===== src/rtl/neighbourhood_reader.sv =====
// neighbourhood_reader
//
// Reads the 3x3 Moore neighbourhood around one arena cell through the arena's
// synchronous read port B. It issues three row reads (up, mid, down) and
// returns the centre cell state and the number of live neighbours.
//
// Ports:
//   clk              - single clock, rising edge
//   reset            - synchronous, active-high
//   start            - request strobe, accepted only while ready=1
//   ready            - idle; results reflect the last completed request
//   cell_column      - requested column, sampled on the accepting edge
//   cell_row         - requested row, sampled on the accepting edge
//   cell_value       - centre cell state
//   neighbour_count  - live neighbours, 0..8
//   out_of_range     - last request addressed a cell outside the arena
//   arena_row_select - registered row address to the arena port B
//   arena_columns    - row data for the row addressed at the previous edge
//
// Edge handling: TOROIDAL=1 wraps rows and columns; TOROIDAL=0 treats
// off-arena neighbours as dead but still issues the wrapped row address.

module neighbourhood_reader #(
    parameter int ARENA_WIDTH  = 10,
    parameter int ARENA_HEIGHT = 10,
    parameter int TOROIDAL     = 1
) (
    input  logic                   clk,
    input  logic                   reset,
    input  logic                   start,
    output logic                   ready,
    input  logic [9:0]             cell_column,
    input  logic [9:0]             cell_row,
    output logic                   cell_value,
    output logic [3:0]             neighbour_count,
    output logic                   out_of_range,
    output logic [9:0]             arena_row_select,
    input  logic [ARENA_WIDTH-1:0] arena_columns
);

    localparam logic [9:0] LAST_COL = 10'(ARENA_WIDTH - 1);
    localparam logic [9:0] LAST_ROW = 10'(ARENA_HEIGHT - 1);
    localparam logic       WRAP     = (TOROIDAL != 0);

    typedef enum logic [2:0] {IDLE, ADDR, CAP_UP, CAP_MID, CAP_DOWN} state_t;
    state_t state_reg, state_next;

    // Request decode, straight from the inputs; used only on the accepting edge.
    logic       req_oor;
    logic [9:0] req_up_row, req_down_row, req_left_col, req_right_col;
    logic       req_up_ok, req_down_ok, req_left_ok, req_right_ok;

    assign req_oor       = (cell_column > LAST_COL) || (cell_row > LAST_ROW);
    assign req_up_row    = (cell_row == 10'd0)     ? LAST_ROW : cell_row - 10'd1;
    assign req_down_row  = (cell_row == LAST_ROW)  ? 10'd0    : cell_row + 10'd1;
    assign req_left_col  = (cell_column == 10'd0)  ? LAST_COL : cell_column - 10'd1;
    assign req_right_col = (cell_column == LAST_COL) ? 10'd0  : cell_column + 10'd1;
    assign req_up_ok     = WRAP || (cell_row != 10'd0);
    assign req_down_ok   = WRAP || (cell_row != LAST_ROW);
    assign req_left_ok   = WRAP || (cell_column != 10'd0);
    assign req_right_ok  = WRAP || (cell_column != LAST_COL);

    // Latched request. Taps are ordered left/centre/right, rows up/mid/down.
    // An out-of-range request clears every ok flag so all results read as 0.
    logic       oor_reg;
    logic [9:0] mid_row_reg, down_row_reg;
    logic [9:0] tap_col_reg [3];
    logic [2:0] tap_ok_reg;
    logic [2:0] row_ok_reg;
    logic [2:0] up_bits_reg, mid_bits_reg;

    // Extract the three tap bits of whichever row the arena is presenting.
    logic [2:0] tap_bits;
    genvar gi;
    generate
        for (gi = 0; gi < 3; gi++) begin : g_tap
            logic [ARENA_WIDTH-1:0] tap_mask;
            assign tap_mask     = {{(ARENA_WIDTH-1){1'b0}}, 1'b1} << tap_col_reg[gi];
            assign tap_bits[gi] = tap_ok_reg[gi] & (|(arena_columns & tap_mask));
        end
    endgenerate

    logic [2:0] down_bits;
    logic [3:0] count_sum;
    assign down_bits = tap_bits & {3{row_ok_reg[2]}};
    // Centre bit mid_bits_reg[1] is the cell itself and is not a neighbour.
    assign count_sum = 4'(up_bits_reg[0]) + 4'(up_bits_reg[1]) + 4'(up_bits_reg[2])
                     + 4'(mid_bits_reg[0]) + 4'(mid_bits_reg[2])
                     + 4'(down_bits[0]) + 4'(down_bits[1]) + 4'(down_bits[2]);

    // State register
    always_ff @(posedge clk) begin
        if (reset) state_reg <= IDLE;
        else       state_reg <= state_next;
    end

    // Next-state logic
    always_comb begin
        state_next = state_reg;
        case (state_reg)
            IDLE:     if (start) state_next = ADDR;
            ADDR:     state_next = CAP_UP;
            CAP_UP:   state_next = CAP_MID;
            CAP_MID:  state_next = CAP_DOWN;
            CAP_DOWN: state_next = IDLE;
            default:  state_next = IDLE;
        endcase
    end

    // Datapath
    always_ff @(posedge clk) begin
        if (reset) begin
            ready            <= 1'b1;
            cell_value       <= 1'b0;
            neighbour_count  <= 4'd0;
            out_of_range     <= 1'b0;
            arena_row_select <= 10'd0;
            oor_reg          <= 1'b0;
            mid_row_reg      <= 10'd0;
            down_row_reg     <= 10'd0;
            tap_col_reg[0]   <= 10'd0;
            tap_col_reg[1]   <= 10'd0;
            tap_col_reg[2]   <= 10'd0;
            tap_ok_reg       <= 3'd0;
            row_ok_reg       <= 3'd0;
            up_bits_reg      <= 3'd0;
            mid_bits_reg     <= 3'd0;
        end else begin
            case (state_reg)
                IDLE: begin
                    if (start) begin
                        ready   <= 1'b0;
                        oor_reg <= req_oor;
                        if (req_oor) begin
                            arena_row_select <= 10'd0;
                            mid_row_reg      <= 10'd0;
                            down_row_reg     <= 10'd0;
                            tap_col_reg[0]   <= 10'd0;
                            tap_col_reg[1]   <= 10'd0;
                            tap_col_reg[2]   <= 10'd0;
                            tap_ok_reg       <= 3'd0;
                            row_ok_reg       <= 3'd0;
                        end else begin
                            arena_row_select <= req_up_row;
                            mid_row_reg      <= cell_row;
                            down_row_reg     <= req_down_row;
                            tap_col_reg[0]   <= req_left_col;
                            tap_col_reg[1]   <= cell_column;
                            tap_col_reg[2]   <= req_right_col;
                            tap_ok_reg       <= {req_right_ok, 1'b1, req_left_ok};
                            row_ok_reg       <= {req_down_ok, 1'b1, req_up_ok};
                        end
                    end
                end
                ADDR: arena_row_select <= mid_row_reg;
                CAP_UP: begin
                    up_bits_reg      <= tap_bits & {3{row_ok_reg[0]}};
                    arena_row_select <= down_row_reg;
                end
                CAP_MID: mid_bits_reg <= tap_bits & {3{row_ok_reg[1]}};
                CAP_DOWN: begin
                    cell_value      <= mid_bits_reg[1];
                    neighbour_count <= count_sum;
                    out_of_range    <= oor_reg;
                    ready           <= 1'b1;
                end
                default: ;
            endcase
        end
    end

endmodule

===== config.mk =====
export PLATFORM = asap7
export DESIGN_NAME = neighbourhood_reader
export DESIGN_NICKNAME = d
export VERILOG_FILES = /design/src/rtl/neighbourhood_reader.sv
export SDC_FILE = /design/constraint.sdc
export NUM_CORES = 1
export LEC_CHECK = 0
export BUFFER_PORTS_ARGS = -buffer_cell BUFx3_ASAP7_75t_R
export CAP_MARGIN = 30
export CELL_PAD_IN_SITES_DETAIL_PLACEMENT = 0
export CELL_PAD_IN_SITES_GLOBAL_PLACEMENT = 1
export CORE_MARGIN = 1
export CORE_UTILIZATION = 40
export CORNER = TC
export CTS_CLUSTER_SIZE = 8
export DETAILED_ROUTE_END_ITERATION = 12
export GPL_ROUTABILITY_DRIVEN = 1
export PLACE_DENSITY = 0.88
export SLEW_MARGIN = 10
export SYNTH_ARGS = -nofsm -noshare
export SYNTH_HDL_FRONTEND = slang
export SYNTH_SLANG_ARGS = --single-unit

===== constraint.sdc =====
# times in ps, capacitances in fF
create_clock -name clk -period 510 [get_ports clk]
set_input_delay 102 -clock clk [delete_from_list [all_inputs] [get_ports clk]]
set_output_delay 102 -clock clk [all_outputs]
set_load 2 [all_outputs]

==> summary.md, run 1 <==
| Metric | Value |
|---|---|
| Hold Path Class | in2reg |
| Vias in the first global route | just over 3,000 |
| Logic depth of the worst register-to-register path | 15 |
| Routability cong. | ~0.54 |
| Number of synthesized register bits | just over 60 |
| Cell area after technology mapping | approximately 45 um2 |
| Reg-to-reg slack, setup | between 20 and 25 ps |
| Post-CTS Hold Fix Bufs | 0 |
| Fmax | 2050 MHz |
| Peak VDD IR | approximately 0.0026 V |
| Synth Warn # | 1 |
| Clock insertion delay at the later pin of the skew report | 64 ps |
| Critical path buffer and inverter count | 2 |
| M3 wire length | approximately 380 um |
| Final design area excluding fillers | 52.9 um2 |
| Worst slack after detailed placement | -39.0 ps |
| Portion of the clock cycle consumed by the worst path in the final layout | 0.958 |
| Async set-or-reset flop fraction in the synthesized netlist | 0 |
| Initial Utilization | 0.414 |
| Top cell type's share of synthesized area | 0.404 |
| Overall power of the completed layout | approximately 0.30 mW |
| Htree depth | 3 |
| Slew at the pin with the worst max-slew slack | between 100 and 150 ps |
| Delay contributed by the slowest stage of the critical path | around 74 ps |
| NumNets Final | between 400 and 500 |
| Max clock buf depth | 2 |
| Gate count of the mapped netlist | approximately 350 |
| Synth unique cells | 30 |
| Detailed-routing wirelength on M2 | 336 um |
| Relative slew slack | 0.579 |
| Total Neg Setup Slack | 0 ps |
| Commonest cells post-synth | DFFHQNx1 (62), INVx1 (43), AO21x1 (31) |
| CP Capture Type | register |
| Final Hold Fails | 0 |
| Top layer used by detailed routing | M6 |
| Synthesized area per cell | around 0.13 um2 |
| Largest net degree at the start of global routing | 31 |
| Clock Sink Count | a little over 60 |
| Endpoint with the worst hold slack | down_row_reg[0] |
| Result of the run | finished, final reports clean |
| Sequential share of the synthesized area | 0.404 |
| GRT Residual Overflow | 0 |
| TritonCTS Buffers | 9 |
| Drt drc | 0 |
| Number of pins with negative max-slew slack in the final report | 0 |
| Cell family contributing the most delay on the critical path | simple AND/OR/NAND/NOR gates |
| M4 WL post-DR | around 70 um |
| Final setup vio count | 0 |
| Setup CP Type | reg2reg |
| Fillers | ~560 |
| CTS clock-pin slew for the worst setup and hold paths | around 34 ps |
| Half-perimeter wire length of the detailed placement result | between 600 and 700 um |
| Worst hold start | cell_row[0] |
| Height of the die | 12.6 um |
| Boundary Pins | 50 |
| Critical Path, Cell by Cell | INVx1, AO21x1, AO221x1, AO21x1, AND2x4, AND2x4, FAx1, INVx1, FAx1, OR2x2, OR3x1, NOR2x1, OR4x1, OA21x2, NOR2x1 |
| Crit path max-delay cell type | DFFHQNx1 |
| Count of nets left with antenna violations after detail routing | 0 |
| Pwr/cell area | between 5000 and 6000 nW/um2 |
| TritonCTS clock tree | done |
| Post-detailed-route via-to-cell ratio | roughly 7 |
| Aggregate routed wire length | around 800 um |
| Total global-route track usage | 0.0640 |
| Share of post-route cells with drive strength above 1 | 0.343 |
| Worst clock skew on the final layout | approximately 6.9 ps |
| Count of maximum capacitance violations | 0 |
| Most used standard cell by instance count after synthesis | DFFHQNx1 |
| Post-detailed-route wirelength per cell | around 1.7 um |
| Net count after synthesis | between 300 and 400 |
| Final setup slack of the worst path | around 21 ps |
| Clock period minus final worst setup slack | around 490 ps |
| Dominant cells by area after synthesis | DFFHQNx1 (40%), AO21x1 (6.1%), NOR2x1 (5.7%), AND2x2 (5.5%), INVx1 (4.2%) |
| Data required, critical path | approximately 560 ps |
| Placeable core region | 108 um2 |
| Type of origin of the critical path | register |
| Die Span X | ~13 um |
| Area of the die | approximately 160 um2 |
| Via count | ~3,300 |
| Setup repair after global routing missed its margin | no |
| Endpoint of the worst register-to-register path | neighbour_count[2] |
| Clock root cell | BUFx2 |
| Placement Rows | 38 |
| Count of input and output buffers | between 40 and 50 |
| Total placed instance area | just over 50 um2 |
| Hold-critical path depth | 2 |
| Global-route wire length before repair | ~1400 um |
| Critical Path Fanout Max | 6 |
| Main synth FF type | DFFHQNx1 |
| Number of DRC markers in iteration 0 | between 50 and 60 |
| Standby leakage power | ~48 nW |
| Largest area contributor in the synthesized netlist | DFFHQNx1 |
| Final core occ | 0.489 |
| Flip-flop count of the largest register after layout | 30 |
| Total inserted antenna cells | 0 |
| Worst Path Arrival | ~540 ps |
| Length of the first detailed-routing pass in iterations | 4 |
| Startpoint of the lowest-slack register-to-register path | tap_col_reg[0][11] |
| Synth-to-layout area growth | 18.2% |
[how the worst max path moves through the flow]
stage,start,to,slack [ps],cells past startpoint
after floorplan,arena_columns[5],neighbour_count[2],-18,15
after global placement,arena_columns[5],neighbour_count[2],-31,16
after detailed placement,arena_columns[5],neighbour_count[2],-39,16
after CTS,tap_col_reg[0][11],neighbour_count[2],1,15
after global routing,tap_col_reg[0][11],neighbour_count[2],0.8,15
final,tap_col_reg[0][11],neighbour_count[2],21,15
[what timing repair did]
item / 4_1_cts / 5_1_grt
setup buffers: 0 / 1
endpoints found under the setup margin: 0 / 3
resized for setup: 0 / 1
hold endpoints to repair: 0 / 0
[power breakdown]
part,switching [mW],internal [mW],total [mW]
sequential,0.00287,0.147,0.149
combinational,0.0220,0.0226,0.0447
clock,0.0541,0.0488,0.103
[layout by cell type, fill, tap and decap left out, types with 6 or more instances in the layout]
cell type / netlist / routed
AO21x1: 31 / 31
BUFx2: 18 / 9
OR3x1: 18 / 18
NOR2x1: 29 / 29
BUFx3: 2 / 63
OA211x2: 8 / 8
AND3x1: 19 / 19
OA21x2: 9 / 9
AO32x1: 13 / 13
OAI22x1: 12 / 12
INVx1: 43 / 43
AND2x2: 28 / 24
DFFHQNx1: 62 / 62
XNOR2x2: 6 / 6
AND4x1: 6 / 6
NAND2x1: 10 / 10
[cell families (layout without fill, tap and decap cells)]
| group | after synthesis | in the layout | synth area share |
|---|---|---|---|
| buffers and inverters | 64 | 121 | 0.0779 |
| adders and majority gates | 4 | 4 | 0.0166 |
| DFF | 62 | 62 | 0.404 |
| AOI/OAI and AO/OA | 84 | 84 | 0.213 |
| and+or+nand+nor | 123 | 123 | 0.249 |
| xor gates and xnor gates | 11 | 11 | 0.0394 |
[cell type report]
type,instances,area [um2],area share
clock inverter,4,0.321,0.00607
tap,76,2.22,0.0419
timing repair buffer,63,5.51,0.104
sequential,62,18.1,0.342
multi-input combinational,222,23.6,0.446
inverter,43,1.88,0.0356
clock buffer,11,1.30,0.0245
[through the flow]
| step | hold WS, ps | std cells |
|---|---|---|
| after floorplan | 49.5 | 348 |
| after CTS | 49.0 | 480 |
| final | 50.9 | 481 |
| after global routing | 46.4 | 481 |
| after detailed placement | 51.8 | 465 |
| after global placement | 51.2 | 465 |
[metal layers]
metal / global-route usage / vias to the layer above
M1: - / 1301
M2: 0.142 / 1757
M3: 0.122 / 176
M4: 0.0259 / 37
M5: 0.0237 / 3
M6: 0 / 0
M7: 0 / -
Note: power is estimated with default switching activity, not from simulation.
==> inputs of run 2 (changes only) <==
Settings changed: PLACE_DENSITY 0.88 to 0.84.
==> run 2 against run 1 <==
Wire length grew 0.49%. Worst setup slack worse by 5.3 ps. Count of clock-buffer cells in the layout is 4 higher. Combinational power about the same. Register-to-register slack worse by 5 ps. Sequential share of layout area down 0.33 points. Sequential power about the same. Die area unchanged. Clock skew fell by 1.1 ps. Critical endpoint unchanged.
==> summary.md, run 2 (synthesis results as in run 1) <==
| Metric | Value |
|---|---|
| Height of the die | 12.6 um (unchanged) |
| Final design area excluding fillers | 53.4 um2 (+0.96%) |
| Htree depth | 3 (unchanged) |
| Clock period minus final worst setup slack | 494 ps (+5.28 ps) |
| Portion of the clock cycle consumed by the worst path in the final layout | 0.968 (+0.0104) |
| Flip-flop count of the largest register after layout | 30 (unchanged) |
| Global-route wire length before repair | 1370 um (+1.0%) |
| Critical Path Fanout Max | 6 (unchanged) |
| Clock insertion delay at the later pin of the skew report | 63 ps (about the same) |
| Hold-critical path depth | 1 (-1) |
| Fillers | 564 (+1.4%) |
| Total inserted antenna cells | 0 (unchanged) |
| NumNets Final | 441 (+0.92%) |
| Total Neg Setup Slack | 0 ps (unchanged) |
| Post-CTS Hold Fix Bufs | 0 (unchanged) |
| Standby leakage power | 49.7 nW (+2.7%) |
| Post-detailed-route wirelength per cell | 1.70 um (-0.34%) |
| Initial Utilization | 0.414 (unchanged) |
| P_sw | 0.0755 mW (-4.4%) |
| Top layer used by detailed routing | M5 |
| TritonCTS Buffers | 9 (unchanged) |
| Worst hold start | mid_row_reg[3] |
| Via count | 3,184 (-2.7%) |
| Endpoint of the worst register-to-register path | neighbour_count[2] |
| Result of the run | finished, final reports clean |
| Clock Sink Count | 62 (unchanged) |
| Fmax | 2020 MHz (-1.1%) |
| Placeable core region | 108 um2 (unchanged) |
| Placement Rows | 38 (unchanged) |
| CP Capture Type | register |
| M4 WL post-DR | 68 um (-1.4%) |
| Detailed-routing wirelength on M2 | 363 um (+8.0%) |
| Synth-to-layout area growth | 19.4% |
| Share of post-route cells with drive strength above 1 | 0.350 (+0.00642) |
| Peak VDD IR | 0.00216 V (-17%) |
| Area of the die | 158 um2 (unchanged) |
| Number of DRC markers in iteration 0 | 84 (+42%) |
| Post-detailed-route via-to-cell ratio | 6.56 (-3.6%) |
| Commonest non-fill, non-tap cells in the layout | BUFx3 (67), DFFHQNx1 (62), INVx1 (42) |
| Endpoint with the worst hold slack | mid_row_reg[3] |
| Number of pins with negative max-slew slack in the final report | 0 (unchanged) |
| Boundary Pins | 50 (unchanged) |
| Max clock buf depth | 2 (unchanged) |
| Final Hold Fails | 0 (unchanged) |
| Type of origin of the critical path | register |
| Total placed instance area | 51.2 um2 (+0.34%) |
| Half-perimeter wire length of the detailed placement result | 632 um (-0.69%) |
| Clock root cell | BUFx2 |
| Largest net degree at the start of global routing | 31 (unchanged) |
| Count of maximum capacitance violations | 0 (unchanged) |
| Internal Pwr Total | 0.238 mW (+9.1%) |
| Count of nets left with antenna violations after detail routing | 0 (unchanged) |
| TritonCTS clock tree | done |
| Setup repair after global routing missed its margin | yes |
| Share of power burned in registers | 0.477 (-0.026) |
| Pwr/cell area | 5870 nW/um2 (+4.5%) |
| Die Span X | 12.6 um (unchanged) |
| Power share of the combinational group | 0.142 (-0.008) |
| Final setup vio count | 0 (unchanged) |
| Slew at the pin with the worst max-slew slack | 130 ps (-4.18 ps) |
| GRT Residual Overflow | 0 (unchanged) |
| Most common library cell in the layout ignoring fill and taps | BUFx3 |
| CTS clock-pin slew for the worst setup and hold paths | 33 ps (about the same) |
| Routability cong. | 0.529 (-1.3%) |
| Relative slew slack | 0.592 (+0.0131) |
| Reg-to-reg slack, setup | 16 ps (-5 ps) |
| Startpoint of the lowest-slack register-to-register path | tap_col_reg[0][11] |
| Count of input and output buffers | 49 (unchanged) |
| Drt drc | 0 (unchanged) |
| Hold Path Class | reg2reg |
| Vias in the first global route | 3,009 (-0.79%) |
| Worst Path Arrival | 543 ps (+4 ps) |
| Aggregate routed wire length | 823 um (+0.49%) |
| Length of the first detailed-routing pass in iterations | 5 (+1) |
| Setup CP Type | reg2reg |
| Worst clock skew on the final layout | 5.82 ps (-1.08 ps) |
| Switching part of the total | 0.241 (-0.0248) |
| M3 wire length | 363 um (-5.5%) |
| Total global-route track usage | 0.0649 (+0.000898) |
| Logic depth of the worst register-to-register path | 15 (unchanged) |
| Data required, critical path | 559 ps (about the same) |
| Clock network power share | 0.381 (+0.035) |
-- run 2: how the worst max path moves through the flow --
stage                       start                 end  cells past startpoint
2_1_floorplan    arena_columns[5]  neighbour_count[2]                     15
3_3_place_gp     arena_columns[5]  neighbour_count[2]                     16
3_5_place_dp     arena_columns[5]  neighbour_count[2]                     16
4_1_cts        tap_col_reg[0][11]  neighbour_count[2]                     15
5_1_grt        tap_col_reg[0][11]  neighbour_count[2]                     15
6_report       tap_col_reg[0][11]  neighbour_count[2]                     15
-- run 2: what timing repair did --
action,CTS,global route
gates resized for setup,0,1
setup buffers,0,3
endpoints found under the setup margin,0,3
-- run 2: metal layers --
metal	up-vias	global-route usage
M1	1309	-
M2	1674	0.158
M3	167	0.113
M4	34	0.0239
M5	0	0.0252
M6	0	0
M7	-	0
-- run 2: worst max-delay path, cell delays in order, from the launching register on --
cell and delay [ps]:
DFFHQNx1 75, AND2x2 33, AO21x1 21, AO221x1 31, AO21x1 23, AND2x4 21
AND2x4 19, FAx1 54, INVx1 18, FAx1 58, OR2x2 31, OR3x1 21
NOR2x1 11, OR4x1 35, OA21x2 19, NOR2x1 10
-- run 2: through the flow --
stage / setup slack (ps) / hold slack, ps / util / instances / total power [mW]
final: 16.1 / 51.2 / 0.494 / 485 / 0.313
after global routing: -6.96 / 46.1 / 0.494 / 485 / 0.322
after CTS: 0.264 / 49.6 / 0.492 / 482 / 0.315
after detailed placement: -38.6 / 52.2 / 0.474 / 467 / 0.201
after global placement: -32.1 / 51.2 / 0.474 / 467 / 0.200
after floorplan: -18.3 / 49.5 / - / 348 / 0.190
-- run 2: power groups by stage --
| stage | clock network, mW | registers (mW) | logic, mW |
|---|---|---|---|
| finish | 0.119 | 0.149 | 0.0446 |
| CTS | 0.120 | 0.149 | 0.0449 |
| global placement | 0 | 0.156 | 0.0446 |
| floorplan | 0 | 0.154 | 0.0352 |
| global route | 0.125 | 0.150 | 0.0470 |
| detailed placement | 0 | 0.156 | 0.0446 |
-- run 2: final cells by class --
type	count	area, um2	area share
Inverter	43	1.90	0.0355
Tap cell	76	2.22	0.0415
Clock buffer	15	1.94	0.0363
Sequential cell	62	18.1	0.339
Multi-Input combinational cell	222	23.4	0.438
Timing Repair Buffer	67	5.86	0.110
==> inputs of run 3 (changes only) <==
==> constraint.sdc (replaced) <==
# times in ps, capacitances in fF
create_clock -name clk -period 510 [get_ports clk]
set_input_delay 25.5 -clock clk [delete_from_list [all_inputs] [get_ports clk]]
set_output_delay 25.5 -clock clk [all_outputs]
set_load 2 [all_outputs]
==> run 3 against run 2 <==
Register-to-register slack lost 6 ps. Hold slack lost 45 ps. Die area is the same. First-iteration DRC count grew 1.2%. Utilization grew 1.1 points. Wire length grew 4.6%. Critical path depth is the same. Clock skew grew 1.2 ps. Clock power shrank 18%. Critical endpoint unchanged. Largest power group unchanged.
==> summary.md, run 3 (synthesis results as in run 1) <==
| Metric | Value |
|---|---|
| Result of the run | finished, final reports clean |
| Standby leakage power | 50.9 nW (+2.5%) |
| Routability cong. | 0.536 (+1.3%) |
| TritonCTS clock tree | done |
| Pwr/cell area | 5380 nW/um2 (-8.3%) |
| Count of input and output buffers | 49 (unchanged) |
| Total area of multi-input combinational cells | 23.2 um2 (-0.75%) |
| Drt drc | 0 (unchanged) |
| Synth-to-layout area growth | 22.0% |
| Height of the die | 12.6 um (unchanged) |
| Slew at the pin with the worst max-slew slack | 130 ps (-0.625 ps) |
| Fmax | 2000 MHz (-1.3%) |
| Worst hold start | cell_row[2] |
| Boundary Pins | 50 (unchanged) |
| Total inserted antenna cells | 0 (unchanged) |
| Htree depth | 3 (unchanged) |
| Initial Utilization | 0.414 (unchanged) |
| Final design area excluding fillers | 54.6 um2 (+2.2%) |
| Via count | 3,258 (+2.3%) |
| Fillers | 555 (-1.6%) |
| Die Span X | 12.6 um (unchanged) |
| Number of pins with negative max-slew slack in the final report | 0 (unchanged) |
| Worst-case hold slack | 5.71 ps (-45.5 ps) |
| TritonCTS Buffers | 9 (unchanged) |
| Half-perimeter wire length of the detailed placement result | 644 um (+1.9%) |
| Portion of the clock cycle consumed by the worst path in the final layout | 0.981 (+0.0124) |
| Post-detailed-route via-to-cell ratio | 6.40 (-2.5%) |
| Clock root cell | BUFx2 |
| Total placed instance area | 51.4 um2 (+0.40%) |
| Peak VDD IR | 0.00181 V (-16%) |
| Final core occ | 0.505 (+0.0109) |
| Flip-flop count of the largest register after layout | 30 (unchanged) |
| Area of the die | 158 um2 (unchanged) |
| CP Capture Type | register |
| Type of origin of the critical path | register |
| Clock insertion delay at the later pin of the skew report | 63 ps (about the same) |
| NumNets Final | 464 (+5.2%) |
| Final setup vio count | 0 (unchanged) |
| GRT Residual Overflow | 0 (unchanged) |
| Clock period minus final worst setup slack | 500 ps (+6.31 ps) |
| Data required, critical path | 560 ps (about the same) |
| Count of maximum capacitance violations | 0 (unchanged) |
| Critical Path Fanout Max | 6 (unchanged) |
| Worst Path Arrival | 551 ps (+7 ps) |
| Post-detailed-route wirelength per cell | 1.69 um (-0.32%) |
| Final Hold Fails | 0 (unchanged) |
| Relative slew slack | 0.594 (+0.00195) |
| Commonest non-fill, non-tap cells in the layout | BUFx3 (72), DFFHQNx1 (62), INVx1 (42) |
| Hold Path Class | in2reg |
| Worst clock skew on the final layout | 7.06 ps (+1.24 ps) |
| Length of the first detailed-routing pass in iterations | 2 (-3) |
| Overall power of the completed layout | 0.294 mW (-6.3%) |
| Placeable core region | 108 um2 (unchanged) |
| Share of post-route cells with drive strength above 1 | 0.386 (+0.0360) |
| Startpoint of the most critical setup path | tap_col_reg[0][11] |
| Total Neg Setup Slack | 0 ps (unchanged) |
| Total global-route track usage | 0.0674 (+0.00247) |
| Reg area | 18.1 um2 (unchanged) |
| Setup repair after global routing missed its margin | yes |
| Largest net degree at the start of global routing | 31 (unchanged) |
| Aggregate routed wire length | 861 um (+4.6%) |
| Placement Rows | 38 (unchanged) |
| Startpoint of the lowest-slack register-to-register path | tap_col_reg[0][11] |
| Max clock buf depth | 2 (unchanged) |
| CTS clock-pin slew for the worst setup and hold paths | 32 ps (about the same) |
| Global-route wire length before repair | 1420 um (+4.0%) |
| Number of DRC markers in iteration 0 | 85 (+1.2%) |
| Most common library cell in the layout ignoring fill and taps | BUFx3 |
| Count of nets left with antenna violations after detail routing | 0 (unchanged) |
| Setup CP Type | reg2reg |
| Vias in the first global route | 3,158 (+5.0%) |
| Clock Sink Count | 62 (unchanged) |
## run 3: cell type report
cell class                 instances  share of cell area
multi-input combinational        222               0.426
sequential                        62               0.331
clock inverter                     1             0.00187
inverter                          43              0.0347
clock buffer                      15              0.0264
tap                               76              0.0406
timing repair buffer              90               0.139
## run 3: per-layer routing
metal	wire length, um	up-vias	track usage
M5	25	0	0.0229
M6	0	0	0
M4	56	33	0.0254
M7	0	-	0
M3	402	128	0.126
M2	376	1741	0.156
M1	-	1356	-
## run 3: timing repair
action	CTS	global route
pin swaps	1	6
hold buffers	13	5
setup buffers	1	2
setup endpoints to repair	2	2
resized for setup	0	2
hold endpoints to repair	24	6
## run 3: report_power, final
part	switching [mW]	total, mW	internal (mW)
sequential	0.00281	0.149	0.147
clock	0.0514	0.0974	0.0460
combinational	0.0228	0.0470	0.0241
## run 3: final timing paths
check / endpoint / slack (ps) / cells past startpoint
worst max-delay path: neighbour_count[2] / 10 / 15
worst min-delay path: mid_row_reg[2] / 6 / 4
worst max register to register: neighbour_count[2] / 10 / 15
worst min register to register: down_row_reg[2] / 51 / 1
## run 3: worst max-delay path, cell delays in order (launching register included)
cell and delay [ps]:
DFFHQNx1 74, AND2x2 31, AO21x1 21, AO221x1 30, AO21x1 20, AND2x2 22, AND2x4 20, FAx1 66
INVx1 18, FAx1 52, OR2x2 33, OR3x1 22, NOR2x1 12, OR4x1 36, OA21x2 20, NOR2x1 10
## run 3: through the flow
stage | cells | setup slack, ps
after CTS | 502 | 0.401
after global routing | 509 | -5.43
after detailed placement | 472 | -9.89
final | 509 | 9.84
after global placement | 472 | 2.86
after floorplan | 348 | 6.07
